===== config.mk =====
export PLATFORM = asap7
export DESIGN_NAME = time_set_ctrl
export DESIGN_NICKNAME = d
export VERILOG_FILES = /design/src/rtl/time_set_ctrl.sv
export SDC_FILE = /design/constraint.sdc
export NUM_CORES = 1
export LEC_CHECK = 0
export BUFFER_PORTS_ARGS = -buffer_cell BUFx4_ASAP7_75t_R
export CORE_MARGIN = 1.2
export CORE_UTILIZATION = 30
export CORNER = BC
export CTS_CLUSTER_DIAMETER = 5
export CTS_CLUSTER_SIZE = 28
export DETAILED_ROUTE_END_ITERATION = 7
export PLACE_DENSITY = 0.53
export SKIP_CTS_REPAIR_TIMING = 1
export SYNTH_ARGS = -nofsm -noshare
export SYNTH_HDL_FRONTEND = slang
export SYNTH_SLANG_ARGS = --single-unit

===== constraint.sdc =====
# times in ps, capacitances in fF
create_clock -name clk -period 380 [get_ports clk]
set_input_delay 38 -clock clk [delete_from_list [all_inputs] [get_ports clk]]
set_output_delay 38 -clock clk [all_outputs]
set_load 2 [all_outputs]

===== src/rtl/time_set_ctrl.sv =====
`timescale 1ns/1ps
// time_set_ctrl
// Button-driven time-entry controller for the RTC initial-time load port.
// The user presses set to start editing (fields are seeded from the running
// RTC), adjusts hours and then minutes with inc/dec, and a final set commits
// both fields with a one-cycle load strobe. An edit with no button activity
// for TIMEOUT_CYCLES is abandoned without a strobe.
//
// Optional feature: define TIME_SET_AUTOREPEAT_EN to build inc/dec
// auto-repeat (HOLD_CYCLES before the first repeat, then one every
// REPEAT_CYCLES while held, edit states only). Without the macro, a press
// gives exactly one event and the repeat counters do not exist.
//
// Ports:
//   clk, rst                  clock, synchronous active-high reset
//   btn_set/btn_inc/btn_dec   raw asynchronous button levels, active-high
//   rtc_hh, rtc_mm            current RTC time (seed values, IDLE display)
//   initial_time_hh/_mm       last committed time (registered)
//   initial_time_valid        one-cycle load strobe (COMMIT state)
//   disp_hh, disp_mm          RTC time in IDLE, edit registers otherwise
//   blank_hh, blank_mm        blink blanking of the field being edited
//   editing                   high in EDIT_HH and EDIT_MM
//   dbg_state_o               current FSM state (IDLE/EDIT_HH/EDIT_MM/COMMIT)
//
// Handshake: initial_time_valid is a valid-only strobe with no ready; the
// RTC must accept initial_time_hh/_mm in the cycle the strobe is high.
module time_set_ctrl #(
    parameter int TIMEOUT_CYCLES = 1000,
    parameter int BLINK_HALF     = 250,
    parameter int HOLD_CYCLES    = 500,
    parameter int REPEAT_CYCLES  = 100
) (
    input  logic       clk,
    input  logic       rst,
    input  logic       btn_set,
    input  logic       btn_inc,
    input  logic       btn_dec,
    input  logic [4:0] rtc_hh,
    input  logic [5:0] rtc_mm,
    output logic [4:0] initial_time_hh,
    output logic [5:0] initial_time_mm,
    output logic       initial_time_valid,
    output logic [4:0] disp_hh,
    output logic [5:0] disp_mm,
    output logic       blank_hh,
    output logic       blank_mm,
    output logic       editing,
    output logic [1:0] dbg_state_o
);

    typedef enum logic [1:0] {
        IDLE    = 2'd0,
        EDIT_HH = 2'd1,
        EDIT_MM = 2'd2,
        COMMIT  = 2'd3
    } state_e;

    localparam int TW = $clog2(TIMEOUT_CYCLES + 1);
    localparam int BW = $clog2(2 * BLINK_HALF);
    localparam logic [TW-1:0] TMO_LIMIT  = TW'(TIMEOUT_CYCLES);
    localparam logic [BW-1:0] BLINK_ON   = BW'(BLINK_HALF);
    localparam logic [BW-1:0] BLINK_LAST = BW'(2 * BLINK_HALF - 1);

    state_e state_q, state_d;
    logic [4:0] edit_hh_q, edit_hh_d;
    logic [5:0] edit_mm_q, edit_mm_d;
    logic [4:0] init_hh_q;
    logic [5:0] init_mm_q;
    logic [TW-1:0] tmo_q;
    logic [BW-1:0] blink_q;
    logic load_commit;

    // Button conditioning, bit order {dec, inc, set}. The edge detector
    // output is registered so an event lands one cycle after the second
    // synchronizer stage sees the press.
    logic [2:0] sync1_q, sync2_q, prev_q, ev_q;

    always_ff @(posedge clk) begin
        if (rst) begin
            sync1_q <= '0;
            sync2_q <= '0;
            prev_q  <= '0;
            ev_q    <= '0;
        end else begin
            sync1_q <= {btn_dec, btn_inc, btn_set};
            sync2_q <= sync1_q;
            prev_q  <= sync2_q;
            ev_q    <= sync2_q & ~prev_q;
        end
    end

    logic in_edit;
    assign in_edit = (state_q == EDIT_HH) || (state_q == EDIT_MM);

    logic set_ev, inc_ev, dec_ev;
    assign set_ev = ev_q[0];

`ifdef TIME_SET_AUTOREPEAT_EN
    // Hold counters run while the synchronized level is high. On reaching
    // HOLD_CYCLES a repeat fires and the counter reloads so the next one
    // comes REPEAT_CYCLES later.
    localparam int RW = $clog2(HOLD_CYCLES + 1);
    localparam logic [RW-1:0] HOLD_V   = RW'(HOLD_CYCLES);
    localparam logic [RW-1:0] RELOAD_V = RW'(HOLD_CYCLES - REPEAT_CYCLES);

    logic [RW-1:0] rinc_q, rdec_q;
    logic rep_inc, rep_dec;
    assign rep_inc = in_edit && sync2_q[1] && (rinc_q == HOLD_V);
    assign rep_dec = in_edit && sync2_q[2] && (rdec_q == HOLD_V);

    always_ff @(posedge clk) begin
        if (rst || !in_edit) begin
            rinc_q <= '0;
            rdec_q <= '0;
        end else begin
            if (!sync2_q[1])   rinc_q <= '0;
            else if (rep_inc)  rinc_q <= RELOAD_V;
            else               rinc_q <= rinc_q + 1'b1;
            if (!sync2_q[2])   rdec_q <= '0;
            else if (rep_dec)  rdec_q <= RELOAD_V;
            else               rdec_q <= rdec_q + 1'b1;
        end
    end

    assign inc_ev = ev_q[1] | rep_inc;
    assign dec_ev = ev_q[2] | rep_dec;
`else
    assign inc_ev = ev_q[1];
    assign dec_ev = ev_q[2];
`endif

    logic any_ev, tmo_hit;
    assign any_ev  = set_ev | inc_ev | dec_ev;
    assign tmo_hit = (tmo_q == TMO_LIMIT);

    // Out-of-range values wrap to 0 on inc and to the maximum on dec.
    function automatic logic [4:0] hh_step(input logic [4:0] v, input logic up);
        if (up) return (v >= 5'd23) ? 5'd0 : v + 5'd1;
        else    return (v == 5'd0 || v > 5'd23) ? 5'd23 : v - 5'd1;
    endfunction

    function automatic logic [5:0] mm_step(input logic [5:0] v, input logic up);
        if (up) return (v >= 6'd59) ? 6'd0 : v + 6'd1;
        else    return (v == 6'd0 || v > 6'd59) ? 6'd59 : v - 6'd1;
    endfunction

    always_comb begin
        state_d     = state_q;
        edit_hh_d   = edit_hh_q;
        edit_mm_d   = edit_mm_q;
        load_commit = 1'b0;
        case (state_q)
            IDLE: begin
                if (set_ev) begin
                    state_d   = EDIT_HH;
                    edit_hh_d = rtc_hh;
                    edit_mm_d = rtc_mm;
                end
            end
            EDIT_HH: begin
                if (set_ev)                 state_d = EDIT_MM;
                else if (tmo_hit)           state_d = IDLE;
                else if (inc_ev && !dec_ev) edit_hh_d = hh_step(edit_hh_q, 1'b1);
                else if (dec_ev && !inc_ev) edit_hh_d = hh_step(edit_hh_q, 1'b0);
            end
            EDIT_MM: begin
                if (set_ev) begin
                    state_d     = COMMIT;
                    load_commit = 1'b1;
                end
                else if (tmo_hit)           state_d = IDLE;
                else if (inc_ev && !dec_ev) edit_mm_d = mm_step(edit_mm_q, 1'b1);
                else if (dec_ev && !inc_ev) edit_mm_d = mm_step(edit_mm_q, 1'b0);
            end
            default: state_d = IDLE;
        endcase
    end

    always_ff @(posedge clk) begin
        if (rst) begin
            state_q   <= IDLE;
            edit_hh_q <= '0;
            edit_mm_q <= '0;
            init_hh_q <= '0;
            init_mm_q <= '0;
            tmo_q     <= '0;
            blink_q   <= '0;
        end else begin
            state_q   <= state_d;
            edit_hh_q <= edit_hh_d;
            edit_mm_q <= edit_mm_d;
            if (load_commit) begin
                init_hh_q <= edit_hh_q;
                init_mm_q <= edit_mm_q;
            end
            if (!in_edit || any_ev) tmo_q <= '0;
            else                    tmo_q <= tmo_q + 1'b1;
            // Restart the blink phase on field entry and on every adjustment
            // so the edited value is shown immediately.
            if ((state_d != state_q) || inc_ev || dec_ev) blink_q <= '0;
            else if (blink_q == BLINK_LAST)               blink_q <= '0;
            else                                          blink_q <= blink_q + 1'b1;
        end
    end

    assign initial_time_hh    = init_hh_q;
    assign initial_time_mm    = init_mm_q;
    assign initial_time_valid = (state_q == COMMIT);
    assign disp_hh            = (state_q == IDLE) ? rtc_hh : edit_hh_q;
    assign disp_mm            = (state_q == IDLE) ? rtc_mm : edit_mm_q;
    assign blank_hh           = (state_q == EDIT_HH) && (blink_q >= BLINK_ON);
    assign blank_mm           = (state_q == EDIT_MM) && (blink_q >= BLINK_ON);
    assign editing            = in_edit;
    assign dbg_state_o        = state_q;

endmodule


==> impl_metrics.csv, run 1 <==
group,metric,value,unit
drt,vias,2962,
floorplanning,dieHeight,14.3,um
worst_setup_path,start_kind,"register",
timing,hold_viol,0,
synth,syn_area_per_cell,0.125,um2
flow_run,maxCapViolations,0,
timing,setup_viol,0,
clocking,cts_inserted_buffers,5,
drt,via_per_inst,6.51,
finish,final_area,48.9,um2
worst_setup_path,r2r_start,"tmo_q[0]",
clocking,cts_tree,"built",
synth,synth-seq-area-share,37.6,%
synth,yosys_register_bits,55,
synth,synth_cell_types,29,
floorplanning,std_cell_rows,43,
pwr,p_comb_share,12.3,%
place,gp_congestion,0.526,
worst_setup_path,reg2reg_slack,165,ps
place,portBuffers,43,
floorplanning,design.core.area,138,um2
drt,wl,820,um
worst_setup_path,cp-end-kind,"primary output",
pwr,internal-power,0.330,mW
floorplanning,initial_core_util,30.9,%
drt,drt_iter0_markers,60,
synth,synthCells,341,
clocking,cts_root_buf,"BUFx4",
floorplanning,fp.dieW,14.3,um
pwr,pwr-share-seq,52.8,%
finish,nets,384,
pwr,p_per_area,8910,nW/um2
clocking,htree_num_levels,2,
finish,fin_util,35.5,%
run_status,status,"finished clean",
pwr,power,0.436,mW
worst_setup_path,crit_fanout,23,
timing,period_needed,254,ps
finish,area_delta_synth_final,14.8,%
timing,finalSetupTns,0,ps
floorplanning,die_area,205,um2
timing,layout_worst_path_cycle_share,66.9,%
worst_setup_path,critPathArrivalTime,216,ps
synth,yosysWarnings,1,
drt,first_pass_iters,3,
pwr,p_switching,0.107,mW
finish,nFillCells,682,
worst_setup_path,crit_end,"disp_hh[2]",
pwr,power.leakage,31.4,nW
pwr,pwr-share-clk,34.9,%
pwr,irDropWorstVdd,0.00268,V
synth,syn-cell-area,42.6,um2
global_routing,grt_pass1_wl,1.33,mm
worst_setup_path,r2r_cells,6,
global_routing,grt_max_degree,29,
place,post_dp_cell_area,47.8,um2
drt,drcViolationCount,0,
worst_setup_path,crit_start,"dbg_state_o[0]",
drt,wl_per_cell,1.80,um
synth,synthArstFlopShare,0,%
global_routing,track_usage,4.89,%
place,dp_hpwl,595,um
synth,synth-main-ff-cell,"DFFHQNx1",
global_routing,overflow,0,
timing,skew,3.22,ps
timing,worst_slew_pin_slew,139,ps
pwr,p_sw_share,24.4,%
timing,final_max_slew_viol_count,0,
finish,diodes,0,
clocking,clk_latency,46,ps
worst_setup_path,critical_path_class,"register to primary output",
timing,slew_headroom,56.6,%
clocking,path_clk_slew,23,ps
finish,drive_above_1_share,35.0,%
timing,rsz0062_at_grt,"no",
worst_setup_path,reg2reg_to,"edit_mm_q[5]",
global_routing,grt_pass1_vias,2678,
finish,multi_input_area,23.6,um2
drt,ant_nets,0,
clocking,cts_buffer_depth,2,
worst_setup_path,required,342,ps
hold_path,hp-class,"input pin to register",
floorplanning,io_pins,44,
timing,fmaxAchievable,3930,MHz
clocking,clkSinkCount,55,
finish,register_area,16.0,um2
synth,synth_nets,357,
-- cell usage after synthesis (all sizes together), types with 6 or more instances --
master / count / share of area, %
DFFHQN: 55 / 38
NAND2: 35 / 7.2
AO21: 29 / 5.9
INV: 26 / 2.7
OA211: 26 / 7.1
AND3: 25 / 5.1
AND2: 24 / 4.9
BUF: 24 / 4.3
NOR2: 24 / 4.9
OR3: 14 / 2.9
OAI21: 7 / 1.9
XNOR2: 7 / 2.6
AOI21: 6 / 1.6
OA21: 6 / 1.4
OR2: 6 / 1.2
XOR2: 6 / 2.3
-- final cells by class --
| cell class | count | area share [%] |
|---|---|---|
| multi-input cells | 236 | 48.2 |
| flip-flops and latches | 55 | 32.8 |
| repair buffers | 44 | 9.15 |
| well taps | 86 | 5.12 |
| inverters | 26 | 2.38 |
| clock buffers | 7 | 2.17 |
| clock inverters | 1 | 0.209 |
-- flip-flops by register name (all words and copies together), names as in the netlist --
name and cells:
dbg_state_o 2, edit_mm_q 6, ev_q 3, initial_time_hh 5
sync2_q 3, sync1_q 3, edit_hh_q 5, tmo_q 10
prev_q 3, initial_time_mm 6, blink_q 9
-- layer usage --
layer  vias to the layer above  wire length, um  global-route usage [%]
M1                        1215                -                       -
M2                        1600              357                    11.4
M3                         116              389                    9.29
M4                          31               45                    1.56
M5                           0               26                    1.59
M6                           0                0                       0
M7                           -                0                       0
-- how the worst min path moves through the flow --
stage                     startpoint    endpoint  cells after the start
final                        btn_dec  sync1_q[2]                      2
after global routing         btn_dec  sync1_q[2]                      2
after CTS                    btn_dec  sync1_q[2]                      2
after detailed placement  sync1_q[0]  sync2_q[0]                      1
after global placement    sync1_q[2]  sync2_q[2]                      1
after floorplan           sync1_q[0]  sync2_q[0]                      1
-- cell families (layout without fill, tap and decap cells) --
| group | count (synthesis) | after routing | share of synthesized area, % |
|---|---|---|---|
| buffers and inverters | 50 | 78 | 7.08 |
| AND/OR/NAND/NOR | 139 | 139 | 29.1 |
| flip-flops | 55 | 55 | 37.6 |
| XOR/XNOR | 13 | 13 | 4.89 |
| AO/OA/AOI/OAI | 84 | 84 | 21.3 |
-- layout by cell type, fill, tap and decap left out, types with 6 or more instances in the layout --
master and instances:
OR3x1 14, NAND2x1 35, AO21x1 29, BUFx4 48, AND3x1 25, DFFHQNx1 55, OAI21x1 7, NOR2x1 24
AOI21x1 6, OA21x2 6, AND2x2 24, XOR2x2 6, XNOR2x2 7, INVx1 24, OR2x2 6, OA211x2 26
-- critical path: stages (launching register included) --
cell	delay (ps)
DFFHQNx1	62
AND2x2	51
NOR2x1	14
AO21x1	18
BUFx4	20
-- power groups by stage --
stage | Combinational, mW | Sequential [mW] | Clock, mW
after floorplan | 0.0457 | 0.234 | 0
after global placement | 0.0538 | 0.239 | 0
after detailed placement | 0.0539 | 0.239 | 0
after CTS | 0.0541 | 0.231 | 0.155
after global routing | 0.0562 | 0.231 | 0.160
final | 0.0537 | 0.230 | 0.152
-- metrics by stage --
step | hold WS [ps] | instances | setup WS [ps]
floorplan | 32.8 | 341 | 184
global placement | 32.9 | 447 | 166
detailed placement | 33.0 | 447 | 163
CTS | 6.43 | 455 | 124
global route | 5.08 | 455 | 117
finish | 6.96 | 455 | 126
No activity file was read; power rests on OpenSTA's default activity.
==> run 2: changes to the inputs <==
- clock period: 380 -> 245 ps (I/O delays scaled with it)
==> impl_metrics.csv, run 2 (synthesis results as in run 1) <==
group,metric,value,unit
worst_setup_path,start_kind,"register",
global_routing,track_usage,4.94,%
worst_setup_path,slowest_delay,60,ps
timing,period_needed,232,ps
drt,wl,819,um
clocking,cts_buffer_depth,2,
place,gp_congestion,0.510,
timing,hold_viol,0,
floorplanning,initial_core_util,30.9,%
floorplanning,io_pins,44,
worst_setup_path,critPathArrivalTime,207,ps
finish,drive_above_1_share,37.6,%
pwr,p_per_area,13600,nW/um2
hold_path,hp-start,"btn_dec",
timing,setup_viol,0,
clocking,cts_root_buf,"BUFx4",
global_routing,grt_pass1_wl,1.32,mm
worst_setup_path,cp_slowest_cell,"DFFHQNx2",
worst_setup_path,crit_fanout,10,
worst_setup_path,reg2reg_to,"edit_mm_q[5]",
drt,drcViolationCount,0,
hold_path,hold_depth,3,
drt,via_per_inst,6.37,
clocking,htree_num_levels,2,
pwr,irDropWorstVdd,0.00403,V
hold_path,hold_end,"sync1_q[2]",
drt,wl_per_cell,1.75,um
worst_setup_path,cp-end-kind,"primary output",
floorplanning,design.core.area,138,um2
floorplanning,fp.dieW,14.3,um
timing,slew_headroom,79.1,%
worst_setup_path,r2r_cells,6,
finish,nFillCells,701,
drt,ant_nets,0,
hold_path,hp-class,"input pin to register",
place,portBuffers,43,
place,dp_hpwl,615,um
global_routing,overflow,0,
finish,reg_top3,"tmo_q x10, blink_q x9",
timing,worst_slew_pin_slew,67.0,ps
finish,area_delta_synth_final,17.7,%
timing,fmaxAchievable,4320,MHz
clocking,cts_inserted_buffers,5,
finish,final_area,50.2,um2
timing,holdWs,4.23,ps
worst_setup_path,path_common_cell,"NAND2x1",
timing,rsz0062_at_grt,"no",
floorplanning,dieHeight,14.3,um
run_status,status,"finished clean",
worst_setup_path,critical_path_class,"register to primary output",
clocking,clk_latency,47,ps
finish,largest_reg_flops,10,
finish,diodes,0,
timing,finalSetupTns,0,ps
pwr,power.leakage,33.1,nW
drt,vias,2986,
finish,final_cell_mix,"DFFHQNx1, BUFx4, NAND2x1",
floorplanning,die_area,205,um2
worst_setup_path,crit_chain,"INVx1 -> NAND2x1 -> NAND2x1 -> BUFx4",
floorplanning,std_cell_rows,43,
clocking,path_clk_slew,26,ps
clocking,cts_tree,"built",
worst_setup_path,r2r_start,"tmo_q[0]",
finish,nets,398,
timing,skew,4.48,ps
global_routing,grt_pass1_vias,2828,
flow_run,maxCapViolations,0,
worst_setup_path,reg2reg_slack,31,ps
timing,final_max_slew_viol_count,0,
worst_setup_path,required,221,ps
drt,first_pass_iters,4,
finish,mostFrequentLayoutCell,"DFFHQNx1",
drt,drt_iter0_markers,86,
clocking,clkSinkCount,55,
global_routing,grt_max_degree,29,
place,post_dp_cell_area,48.6,um2
finish,top_register,"tmo_q",
timing,layout_worst_path_cycle_share,94.6,%
==> run 2: power by group <==
group | switching (mW) | internal, mW | leakage [nW]
clock | 0.126 | 0.113 | 1.05
combinational | 0.0390 | 0.0531 | 23.0
sequential | 0.00843 | 0.344 | 9.07
total | 0.173 | 0.510 | 33.1
==> run 2: layout make-up <==
type	count	area [um2]	area share, %
Inverter	26	1.17	2.32
Timing Repair Buffer	58	5.63	11.2
Clock buffer	6	0.948	1.89
Clock inverter	2	0.248	0.494
Tap cell	86	2.51	5.00
Multi-Input combinational cell	236	23.6	47.1
Sequential cell	55	16.1	32.0
==> run 2: critical path: cells and delay by family (launching register included) <==
| kind | cells | cell delay [ps] |
|---|---|---|
| buf+inv | 2 | 47 |
| flops | 1 | 60 |
| simple gates | 2 | 52 |
==> run 2: worst max path at each step <==
stage,to,slack [ps],from,cells past startpoint
2_1_floorplan,edit_hh_q[3],49,tmo_q[4],7
3_3_place_gp,edit_mm_q[5],31,tmo_q[0],6
3_5_place_dp,edit_mm_q[5],28,tmo_q[0],6
4_1_cts,disp_hh[2],1,dbg_state_o[0],4
5_1_grt,editing,2,dbg_state_o[0],4
6_report,editing,13,dbg_state_o[0],4
==> run 2: stage by stage <==
stage | std cells | setup WS (ps) | power, mW | util (%)
3_3_place_gp | 456 | 30.6 | 0.457 | 35.2
6_report | 469 | 13.3 | 0.684 | 36.4
5_1_grt | 469 | 1.81 | 0.703 | 36.4
4_1_cts | 464 | 1.22 | 0.688 | 36.1
2_1_floorplan | 341 | 48.7 | 0.433 | -
3_5_place_dp | 456 | 28.0 | 0.457 | 35.2
==> run 2: routing by layer <==
metal  up-vias  routed length [um]  track usage [%]
M7           -                   0                0
M1        1243                   -                -
M6           0                   0                0
M3         108                 382             9.31
M2        1601                 354             10.9
M4          34                  52             2.19
M5           0                  30             1.81
==> run 3: changes to the inputs <==
- BUFFER_PORTS_ARGS: -buffer_cell BUFx4_ASAP7_75t_R -> default
- CORE_ASPECT_RATIO: default -> 0.8
- DONT_BUFFER_PORTS: default -> 1
- PLACE_DENSITY: 0.53 -> 0.52
- clock period: 245 -> 210 ps (I/O delays scaled with it)
==> impl_metrics.csv, run 3 (synthesis results as in run 1) <==
group,metric,value,unit
run_status,status,"finished clean",
timing,finalSetupTns,0,ps
finish,area_delta_synth_final,14.8,%
worst_setup_path,crit_chain,"BUFx3 -> AND2x2 -> BUFx12f -> NOR2x1 -> AO21x1",
timing,period_needed,201,ps
pwr,irDropWorstVdd,0.00457,V
timing,layout_worst_path_cycle_share,95.7,%
clocking,cts_inserted_buffers,5,
worst_setup_path,cp_slowest_cell,"DFFHQNx1",
flow_run,maxCapViolations,0,
finish,largest_reg_flops,10,
drt,first_pass_iters,4,
clocking,clk_latency,47,ps
pwr,power,0.790,mW
global_routing,grt_pass1_vias,2776,
drt,drt_iter0_markers,96,
worst_setup_path,required,189,ps
drt,wl_m3,388,um
place,gp_congestion,0.507,
drt,routedLengthm2,383,um
clocking,htree_num_levels,2,
finish,fin_util,35.9,%
clocking,cts_tree,"built",
finish,nFillCells,646,
global_routing,grt_pass1_wl,1.37,mm
pwr,p_per_area,16100,nW/um2
finish,final_cell_mix,"DFFHQNx1, NAND2x1, BUFx3",
floorplanning,dieHeight,13.1,um
worst_setup_path,critPathArrivalTime,180,ps
finish,drive_above_1_share,37.7,%
finish,multi_input_area,23.7,um2
floorplanning,fp.dieW,15.7,um
worst_setup_path,slowest_delay,42,ps
drt,wl,879,um
finish,reg_top3,"tmo_q x10, blink_q x9",
finish,mostFrequentLayoutCell,"DFFHQNx1",
finish,diodes,0,
finish,register_area,16.1,um2
floorplanning,design.core.area,136,um2
drt,drcViolationCount,0,
timing,hold_viol,0,
worst_setup_path,critPathBufInv,2,
clocking,cts_root_buf,"BUFx4",
place,dp_hpwl,633,um
timing,worst_slew_pin_slew,59.4,ps
clocking,clkSinkCount,55,
floorplanning,die_area,205,um2
floorplanning,io_pins,44,
floorplanning,initial_core_util,31.3,%
timing,slew_headroom,81.4,%
drt,ant_nets,0,
drt,dr_wl_m4,59,um
worst_setup_path,cp-end-kind,"primary output",
timing,setup_viol,0,
drt,wl_per_cell,1.93,um
place,portBuffers,0,
worst_setup_path,critical_path_class,"register to primary output",
pwr,power.leakage,33.8,nW
global_routing,grt_max_degree,29,
clocking,path_clk_slew,24,ps
hold_path,hp-class,"input pin to register",
clocking,cts_buffer_depth,2,
global_routing,track_usage,5.29,%
worst_setup_path,path_delay_family,"flip-flops",
finish,nets,394,
floorplanning,std_cell_rows,38,
timing,holdWs,2.72,ps
timing,final_max_slew_viol_count,0,
drt,vias,3068,
finish,top_register,"tmo_q",
worst_setup_path,start_kind,"register",
worst_setup_path,crit_fanout,22,
global_routing,overflow,0,
place,place_inst,421,
timing,rsz0062_at_grt,"no",
drt,via_per_inst,6.74,
timing,skew,3.63,ps
finish,final_cell_count_no_fill,455,
timing,fmaxAchievable,4980,MHz
-- run 3: worst paths after layout --
path | start | to | slack, ps | depth (start not counted)
worst max-delay path | dbg_state_o[1] | disp_hh[1] | 9 | 5
worst min register to register | sync1_q[1] | sync2_q[1] | 32 | 1
worst min-delay path | rtc_hh[2] | edit_hh_q[2] | 3 | 4
worst max register to register | tmo_q[0] | edit_hh_q[2] | 9 | 6
-- run 3: metal layers --
metal  track usage (%)  up-vias  share of wire (%)
M1                   -     1235                  -
M2                12.0     1664                 44
M3                9.83      128                 44
M4                1.73       41                6.7
M5                2.33        0                5.5
M6                   0        0                  0
M7                   0        -                  0
-- run 3: worst min-delay path, cell delays in order --
cell and delay [ps]:
BUFx2 10, BUFx2 13, AOI211x1 11, AOI211x1 8
-- run 3: final cells by class --
type                    instances  share of cell area [%]
clock inverters                 2                   0.417
well taps                      76                    4.53
clock buffers                   6                    1.94
repair buffers                 54                    9.50
flip-flops and latches         55                    32.8
inverters                      26                    2.38
multi-input cells             236                    48.5
-- run 3: per-stage QoR --
step | cell area [um2] | worst slack (ps)
after global routing | 49.0 | 1.95
after global placement | 45.5 | 8.13
final | 49.0 | 9.13
after CTS | 46.7 | -12.4
after floorplan | 42.6 | 13.7
after detailed placement | 45.5 | 4.99
-- run 3: report_power, final --
part,switching [mW],internal (mW)
registers,0.00634,0.402
logic,0.0486,0.0563
clock network,0.147,0.129
